`src/rtl/line_cmd_queue.sv`:
```
// MMIO command queue feeding the line engine: staging registers, a DEPTH-entry
// command FIFO and a strobe sequencer. Define LQ_COLOR_SKIP_EN to skip repeated colors.
module line_cmd_queue #(
  parameter int DEPTH = 4,
  parameter int PTR_W = 2
) (
  input  logic             clk,
  input  logic             rst,
  input  logic             cmd_we,
  input  logic [2:0]       cmd_addr,
  input  logic [31:0]      cmd_data,
  output logic [PTR_W:0]   lq_count,
  output logic             lq_full,
  output logic             lq_busy,
  output logic             lq_overflow,
  input  logic             LE_ready,
  output logic [31:0]      LE_color,
  output logic [9:0]       LE_point,
  output logic             LE_color_valid,
  output logic             LE_x0_valid,
  output logic             LE_y0_valid,
  output logic             LE_x1_valid,
  output logic             LE_y1_valid,
  output logic             LE_trigger
);

  typedef struct packed {
    logic [31:0] color;
    logic [9:0]  x0;
    logic [9:0]  y0;
    logic [9:0]  x1;
    logic [9:0]  y1;
  } cmd_t;

  typedef enum logic [3:0] {
    IDLE, S_COL, S_X0, S_Y0, S_X1, S_Y1, TRIG, SETTLE, WAIT
  } state_t;

  state_t            state_q, state_d;
  cmd_t              stage_q;
  cmd_t              hold_q;
  cmd_t              mem_q [DEPTH];
  cmd_t              head;
  logic [PTR_W-1:0]  wr_ptr_q, rd_ptr_q;
  logic [PTR_W:0]    count_q;
  logic              overflow_q;
  logic              goWr, clrWr, fifoEmpty, fifoFull, push, pop, skipColor;

  assign goWr      = cmd_we && (cmd_addr == 3'd5);
  assign clrWr     = cmd_we && (cmd_addr == 3'd6);
  assign fifoEmpty = (count_q == '0);
  assign fifoFull  = (count_q == (PTR_W+1)'(DEPTH));
  assign head      = mem_q[rd_ptr_q];
  assign pop       = (state_q == IDLE) && !fifoEmpty && LE_ready;
  // A GO into a full queue still lands if the sequencer frees a slot on the same edge.
  assign push      = goWr && (!fifoFull || pop);

  always_ff @(posedge clk or negedge rst) begin
    if (!rst) begin
      stage_q <= '0;
    end else if (cmd_we) begin
      case (cmd_addr)
        3'd0:    stage_q.color <= cmd_data;
        3'd1:    stage_q.x0    <= cmd_data[9:0];
        3'd2:    stage_q.y0    <= cmd_data[9:0];
        3'd3:    stage_q.x1    <= cmd_data[9:0];
        3'd4:    stage_q.y1    <= cmd_data[9:0];
        default: ;
      endcase
    end
  end

  always_ff @(posedge clk) begin
    if (push) begin
      mem_q[wr_ptr_q] <= stage_q;
    end
  end

  always_ff @(posedge clk or negedge rst) begin
    if (!rst) begin
      wr_ptr_q   <= '0;
      rd_ptr_q   <= '0;
      count_q    <= '0;
      overflow_q <= 1'b0;
      hold_q     <= '0;
    end else begin
      if (push) begin
        wr_ptr_q <= wr_ptr_q + PTR_W'(1);
      end
      if (pop) begin
        rd_ptr_q <= rd_ptr_q + PTR_W'(1);
        hold_q   <= head;
      end
      case ({push, pop})
        2'b10:   count_q <= count_q + (PTR_W+1)'(1);
        2'b01:   count_q <= count_q - (PTR_W+1)'(1);
        default: ;
      endcase
      if (goWr && fifoFull && !pop) begin
        overflow_q <= 1'b1;
      end else if (clrWr) begin
        overflow_q <= 1'b0;
      end
    end
  end

`ifdef LQ_COLOR_SKIP_EN
  logic [31:0] last_color_q;
  logic        color_sent_q;

  always_ff @(posedge clk or negedge rst) begin
    if (!rst) begin
      last_color_q <= '0;
      color_sent_q <= 1'b0;
    end else if (state_q == S_COL) begin
      last_color_q <= hold_q.color;
      color_sent_q <= 1'b1;
    end
  end

  assign skipColor = color_sent_q && (head.color == last_color_q);
`else
  assign skipColor = 1'b0;
`endif

  always_ff @(posedge clk or negedge rst) begin
    if (!rst) begin
      state_q <= IDLE;
    end else begin
      state_q <= state_d;
    end
  end

  // Output strobes depend only on state_q and hold_q, never on live inputs.
  always_comb begin
    state_d        = state_q;
    LE_point       = '0;
    LE_color_valid = 1'b0;
    LE_x0_valid    = 1'b0;
    LE_y0_valid    = 1'b0;
    LE_x1_valid    = 1'b0;
    LE_y1_valid    = 1'b0;
    LE_trigger     = 1'b0;
    case (state_q)
      IDLE:   if (pop) state_d = skipColor ? S_X0 : S_COL;
      S_COL: begin
        LE_color_valid = 1'b1;
        state_d        = S_X0;
      end
      S_X0: begin
        LE_point    = hold_q.x0;
        LE_x0_valid = 1'b1;
        state_d     = S_Y0;
      end
      S_Y0: begin
        LE_point    = hold_q.y0;
        LE_y0_valid = 1'b1;
        state_d     = S_X1;
      end
      S_X1: begin
        LE_point    = hold_q.x1;
        LE_x1_valid = 1'b1;
        state_d     = S_Y1;
      end
      S_Y1: begin
        LE_point    = hold_q.y1;
        LE_y1_valid = 1'b1;
        state_d     = TRIG;
      end
      TRIG: begin
        LE_trigger = 1'b1;
        state_d    = SETTLE;
      end
      SETTLE: state_d = WAIT;
      WAIT:   if (LE_ready) state_d = IDLE;
      default: state_d = IDLE;
    endcase
  end

  assign LE_color    = hold_q.color;
  assign lq_count    = count_q;
  assign lq_full     = fifoFull;
  assign lq_busy     = !fifoEmpty || (state_q != IDLE);
  assign lq_overflow = overflow_q;

endmodule

```
`config.mk`:
```
export PLATFORM = asap7
export DESIGN_NAME = line_cmd_queue
export DESIGN_NICKNAME = d
export VERILOG_FILES = /design/src/rtl/line_cmd_queue.sv
export SDC_FILE = /design/constraint.sdc
export NUM_CORES = 1
export LEC_CHECK = 0
export ABC_CLOCK_PERIOD_IN_PS = 250
export BUFFER_PORTS_ARGS = -buffer_cell BUFx2_ASAP7_75t_R
export CAP_MARGIN = 20
export CORE_MARGIN = 1.2
export CORE_UTILIZATION = 43
export CORNER = BC
export DETAILED_ROUTE_END_ITERATION = 7
export GPL_ROUTABILITY_DRIVEN = 0
export SETUP_SLACK_MARGIN = 5.0
export SYNTH_ARGS = -nofsm -noshare
export SYNTH_HDL_FRONTEND = slang
export SYNTH_SLANG_ARGS = --single-unit
```
`constraint.sdc`:
```
# times in ps, capacitances in fF
create_clock -name clk -period 250 [get_ports clk]
set_input_delay 0 -clock clk [delete_from_list [all_inputs] [get_ports clk]]
set_output_delay 0 -clock clk [all_outputs]
set_load 1 [all_outputs]
```
==> reports/results.txt, run 1 <==
post-detail-place hpwl = 4260 µm
Worst Hold Class = in -> async
Residual DRC = 0
top_reg_cell synth = DFFHQNx1
Synth Cell Area = 297 µm²
final hold slack = -1.56 ps
Synth top area share = 28.2%
FMAX = 3870 MHz
crit share post-route = 103%
M3 wire len = 3420 µm
routed via count = 20800
list of most frequent post-synthesis cells = AND3x1 (296), AOI21x1 (290), DFFHQNx1 (288)
Layout Nets = 2562
Initial DRC Count = 487
# H-tree levels = 1
vias in the first global route = 18800
wire per inst = 2.51 µm
share of cells above drive strength 1 = 28.9%
status = finished, violations left
CP arrival = 259 ps
most common cell in the netlist = AND3x1
largest net degree at the start of global routing = 59
setup slack, reg-to-reg = 2 ps
Clock Latency Late Sink = 75 ps
final WL = 6990 µm
DRT M2 WL = 2910 µm
Area contributors post-synth = DFFHQNx1 (28%), DFFASRHQNx1 (20%), AOI21x1 (11%)
initial core utilization = 43.7%
M4 WL post-DR = 533 µm
Seq cells post-synth = 444
Antenna Nets Post-Route = 0
Core Area = 680 µm²
Seq. cell area = 143 µm²
Clock Sink Count = 444
R2R Path End = mem_q[2][17]
Reg2Reg Depth = 7
cell row count = 96
async set or reset register ratio after synthesis = 35.1%
reg2reg start = state_q[2]
CP peak stage delay = 46 ps
clock skew = 8.89 ps
# diodes = 0
cell area after layout = 339 µm²
worst-path cell chain = BUFx3, INVx2, OR4x2, BUFx6f, OAI22x1, AO221x1, BUFx3
Syn-to-layout area delta = 13.9%
Ys Warns = 1
Pwr Density = 33800 nW/µm²
Critical Path Sink Type = output port
DR pass1 iterations = 4
leading area contributor after synthesis = DFFHQNx1
global-route wire length before repair = 10600 µm
Cells after Synth = 2136
Least-Margin Pin Slew = 159 ps
Worst path most repeated cell = BUFx3
final hold vios = 1
worst-path fanout max = 7
fill cell count = 3474
IO Port Bufs = 92
RSZ-0062 raised after global routing = yes
crit path launch type = flop
Placed Area = 310 µm²
Avg Cell Area, Syn = 0.139 µm²
die area = 824 µm²
max-capacitance violation count = 0
CTS tree = built
clk buf depth = 3
Top Ports = 93
violated checks = negative hold slack, negative setup slack
DR vias/cell = 7.48
die width = 28.7 µm
relative slew slack = 50.3%
CP Data Required Time = 250 ps
CTS Root Cell = BUFx8
Leak = 197 nW
Worst path slowest cell = DFFASRHQNx1
gr usage total = 9.99%
crit path time final = 259 ps
critical path type = reg -> out
max-slew violations = 0
Clock transition at path regs = 16 ps
die height = 28.7 µm
final setup vio count = 7
Setup WS post-layout = -8.55 ps
sum of negative setup slack = -31.0 ps
post-synthesis sequential area ratio = 48.1%
multi-input combinational cell area = 127 µm²
Unique masters post-synth = 32
TritonCTS buffer count = 24
max layer used = M5
total global routing overflow = 0
maximum vdd drop = 12.2 mV
-- worst max-delay path: cells and delay by family (launching register included) --
kind                   cells  cell delay, ps
buffers and inverters      4              61
and+or+nand+nor            1              32
DFF                        1              46
AOI/OAI and AO/OA          2              39
-- final cells by class --
cell class	count	share of cell area, %
flip-flops and latches	444	42.2
well taps	241	2.07
tie cells	156	2.01
clock buffers	35	2.84
multi-input cells	1243	37.4
inverters	238	3.11
clock inverters	9	0.237
repair buffers	415	10.1
repair inverters	1	0.0172
-- how the worst max path moves through the flow --
stage,from,end,cells past startpoint
after floorplan,state_q[2],mem_q[0][10],8
after detailed placement,state_q[2],mem_q[1][50],5
final,state_q[3],LE_point[1],7
after CTS,state_q[3],LE_point[1],7
after global routing,state_q[3],LE_point[6],8
after global placement,state_q[2],mem_q[1][53],5
-- kinds of logic (layout without fill, tap and decap cells) --
group / Yosys count / count (layout) / share of synthesized area [%]
AND/OR/NAND/NOR: 625 / 627 / 18.7
AO/OA/AOI/OAI: 612 / 612 / 23.3
buffers and inverters: 450 / 698 / 9.71
flip-flops: 444 / 444 / 48.1
XOR/XNOR: 4 / 4 / 0.216
other: 1 / 156 / 0.0147
-- timing repair --
| item | CTS | global route |
|---|---|---|
| endpoints found under the hold margin | 205 | 0 |
| setup buffers | 7 | 8 |
| cloned | 2 | 2 |
| resized for setup | 15 | 16 |
| hold buffers | 224 | 0 |
| setup endpoints to repair | 13 | 128 |
| pin swaps | 3 | 10 |
-- flip-flops by register name, summed over array words and instances (netlist names) --
name,count
LE_color,32
hold_q,40
lq_count,3
lq_overflow,1
mem_q,288
rd_ptr_q,2
stage_q,72
state_q,4
wr_ptr_q,2
-- placed cells by master (no fill, tap or decap), types with 4 or more instances in the layout --
cell and count:
OA21x2 94, AND4x1 4, AO32x1 4, AO21x1 56
AND5x2 5, OR3x1 75, BUFx3 75, XNOR2x2 4
NOR2x1 56, AND3x1 294, BUFx16f 22, DFFASRHQNx1 156
AND2x2 5, DFFHQNx1 288, AO221x1 10, NAND2x2 6
INVx2 4, BUFx2 308, TIEHIx1 156, INVx1 233
INVx4 4, OAI22x1 8, NAND2x1 168, INVx3 4
BUFx6f 33, OA211x2 145, AOI21x1 290
-- stage by stage --
stage               cells  total power, W  worst slack, ps  util [%]
global route         2782          0.0118            -15.6      49.8
detailed placement   2495         0.00923             23.2      45.5
CTS                  2772          0.0114            -9.74      49.6
floorplan            2291         0.00863             37.3         -
global placement     2495         0.00917             24.0      45.5
finish               2782          0.0115            -8.55      49.8
-- where the power goes --
group	total, W	leakage, nW	internal [W]	switching [W]
clock network	0.00209	10.1	0.00111	0.000983
registers	0.00538	58.0	0.00449	0.000895
logic	0.00398	129	0.00212	0.00187
total	0.0115	197	0.00771	0.00374
-- routing by layer --
layer  vias to the layer above  GRT usage (%)
M1                        7804              -
M2                       11900           25.2
M3                        1000           20.8
M4                         103           1.12
M5                           0           1.38
M6                           0              0
M7                           -              0
Note: power is estimated with default switching activity, not from simulation.
==> run 2: changes to the inputs <==
--- a/config.mk
+++ b/config.mk
@@ -5,7 +5,7 @@
 export SDC_FILE = /design/constraint.sdc
 export NUM_CORES = 1
 export LEC_CHECK = 0
-export ABC_CLOCK_PERIOD_IN_PS = 250
+export ABC_CLOCK_PERIOD_IN_PS = 300
 export BUFFER_PORTS_ARGS = -buffer_cell BUFx2_ASAP7_75t_R
 export CAP_MARGIN = 20
 export CORE_MARGIN = 1.2
@@ -14,6 +14,7 @@
 export DETAILED_ROUTE_END_ITERATION = 7
 export GPL_ROUTABILITY_DRIVEN = 0
 export SETUP_SLACK_MARGIN = 5.0
+export SKIP_LAST_GASP = 1
 export SYNTH_ARGS = -nofsm -noshare
 export SYNTH_HDL_FRONTEND = slang
 export SYNTH_SLANG_ARGS = --single-unit
==> constraint.sdc (replaced) <==
# times in ps, capacitances in fF
create_clock -name clk -period 300 [get_ports clk]
set_input_delay 0 -clock clk [delete_from_list [all_inputs] [get_ports clk]]
set_output_delay 0 -clock clk [all_outputs]
set_load 1 [all_outputs]
==> run 2 against run 1 <==
Effect of this change:
- the flow now finishes without violations
- via count decreased by 1.6%
- setup slack improved by 32 ps
- count of clock-buffer cells in the layout unchanged
- hold slack improved by 7.7 ps
- critical path type is now reg -> reg
- critical endpoint is now wr_ptr_q[1]
- largest cell class unchanged
==> reports/results.txt, run 2 (synthesis results as in run 1) <==
wire per inst = 2.48 µm (-1.1%)
Worst Hold Depth = 7
multi-input combinational cell area = 126 µm² (-0.33%)
clock skew = 8.90 ps (+0.00499 ps)
DR vias/cell = 7.46 (-0.31%)
Residual DRC = 0 (unchanged)
# H-tree levels = 1 (unchanged)
vias in the first global route = 18600 (-0.81%)
critical path type = reg -> reg
CP Data Required Time = 358 ps (+108 ps)
status = completed
maximum vdd drop = 7.89 mV (-35%)
FMAX = 3610 MHz
gr usage total = 9.80% (-0.19 points)
reg2reg start = lq_count[1]
largest registers = mem_q x288, stage_q x72, hold_q x40
Critical path destination = wr_ptr_q[1]
CTS tree = built
initial core utilization = 43.7% (unchanged)
commonest non-fill, non-tap cell in the layout = BUFx2
Least-Margin Pin Slew = 171 ps (+11.9 ps)
CP bufs+invs = 1 (-3)
Worst path slowest cell = DFFASRHQNx1
Top reg by flops = mem_q
Clock transition at path regs = 17 ps (about the same)
placed cells = 2478 (-0.68%)
total global routing overflow = 0 (unchanged)
die width = 28.7 µm (unchanged)
RSZ-0062 raised after global routing = no
share of cells above drive strength 1 = 27.4% (-1.5 points)
post-CTS sizing = 0 (-15)
Placed Area = 308 µm² (-0.50%)
CTS Root Cell = BUFx8
DR pass1 iterations = 4 (unchanged)
M4 WL post-DR = 621 µm (+17%)
crit share post-route = 92.2%
cell row count = 96 (unchanged)
Initial DRC Count = 442 (-9.2%)
CP arrival = 335 ps (+76 ps)
Seq. cell area = 143 µm² (unchanged)
Layout Nets = 2525 (-1.4%)
final setup vio count = 0 (-7)
Antenna Nets Post-Route = 0 (unchanged)
TritonCTS buffer count = 24 (unchanged)
critical path depth in cells = 5 (-2)
relative slew slack = 46.5% (-3.7 points)
fill cell count = 3486 (+0.35%)
R2R Path End = wr_ptr_q[1]
Critical Path Sink Type = flop
final hold vios = 0 (-1)
IO Port Bufs = 92 (unchanged)
crit path launch type = flop
Worst Hold Class = in -> reg
Top Ports = 93 (unchanged)
M3 wire len = 3290 µm (-3.6%)
Leak = 192 nW (-2.6%)
post-detail-place hpwl = 4200 µm (-1.4%)
cell area after layout = 334 µm² (-1.3%)
Reg2Reg Depth = 5 (-2)
worst-path fanout max = 58 (+51)
die area = 824 µm² (unchanged)
Core Area = 680 µm² (unchanged)
sum of negative setup slack = 0 ps (+31.0 ps)
die height = 28.7 µm (unchanged)
routed via count = 20500 (-1.6%)
largest net degree at the start of global routing = 78 (+32%)
Setup WS post-layout = 23.3 ps (+31.8 ps)
flip-flop count of the largest register after layout = 288 (unchanged)
Crit. Startpoint = lq_count[1]
Worst path top cell family by delay = simple AND/OR/NAND/NOR gates
DP Worst Slack = 47.6 ps (+24.4 ps)
setup slack, reg-to-reg = 23 ps (+21 ps)
max-slew violations = 0 (unchanged)
DRT M2 WL = 2790 µm (-4.2%)
final instance count without filler cells = 2745 (-1.3%)
clk buf depth = 3 (unchanged)
commonest cells after routing, fill and taps aside = BUFx2 (317), AND3x1 (295), AOI21x1 (290)
global-route wire length before repair = 10500 µm (-1.7%)
max-capacitance violation count = 0 (unchanged)
final WL = 6820 µm (-2.4%)
Syn-to-layout area delta = 12.4%
Clock Sink Count = 444 (unchanged)
crit path time final = 277 ps
Pwr Density = 28000 nW/µm² (-17%)
CP peak stage delay = 66 ps (+21 ps)
# diodes = 0 (unchanged)
Clock Latency Late Sink = 75 ps (about the same)
worst-path cell chain = NAND2x1, OR3x4, BUFx6f, AND3x1, XNOR2x2
final hold slack = 6.16 ps (+7.72 ps)
## run 2: changes by cell type in the layout (fill, tap and decap cells not counted), sizes merged
cell / delta
INV: -1
AND3: -1
OR3: -1
BUF: -34
## run 2: report_power, final
group          internal, W  switching (W)
sequential         0.00374       0.000771
combinational      0.00168        0.00147
clock             0.000884       0.000804
total              0.00631        0.00304
## run 2: timing repair
item | 4_1_cts | 5_1_grt
setup endpoints to repair | 0 | 0
setup buffers | 0 | 0
hold endpoints to repair | 220 | 0
hold buffers | 223 | 0
## run 2: per-layer routing
metal | vias to the layer above | share of wire (%) | GRT usage (%)
M7 | - | 0 | 0
M6 | 0 | 0 | 0
M5 | 4 | 1.6 | 1.30
M4 | 100 | 9.1 | 1.76
M3 | 1027 | 48 | 20.0
M2 | 11600 | 41 | 24.7
M1 | 7726 | - | -
## run 2: worst min-delay path by stage
stage,slack [ps],from,endpoint
final,6,cmd_data[7],stage_q[47]
after floorplan,-17,rst,LE_color[0]
after global placement,15,cmd_data[28],stage_q[68]
after CTS,4,cmd_data[14],stage_q[54]
after global routing,4,cmd_data[1],stage_q[41]
after detailed placement,15,cmd_data[11],stage_q[51]
## run 2: worst reg2reg max path, delay by kind of cell, from the launching register on
kind / cells / stage delay, ps
simple gates: 3 / 139
buf+inv: 1 / 32
xor+xnor: 1 / 23
flops: 1 / 66
## run 2: final cells by class
type	instances	share of cell area [%]
sequential	444	42.8
multi-input combinational	1241	37.7
timing repair buffer	381	9.21
clock inverter	9	0.222
tap	241	2.10
clock buffer	35	2.78
inverter	238	3.11
tie	156	2.04
## run 2: metrics by stage
| step | utilization, % | total power, W |
|---|---|---|
| 2_1_floorplan | - | 0.00720 |
| 3_5_place_dp | 45.3 | 0.00766 |
| 5_1_grt | 49.2 | 0.00966 |
| 3_3_place_gp | 45.3 | 0.00761 |
| 4_1_cts | 49.2 | 0.00939 |
| 6_report | 49.2 | 0.00935 |
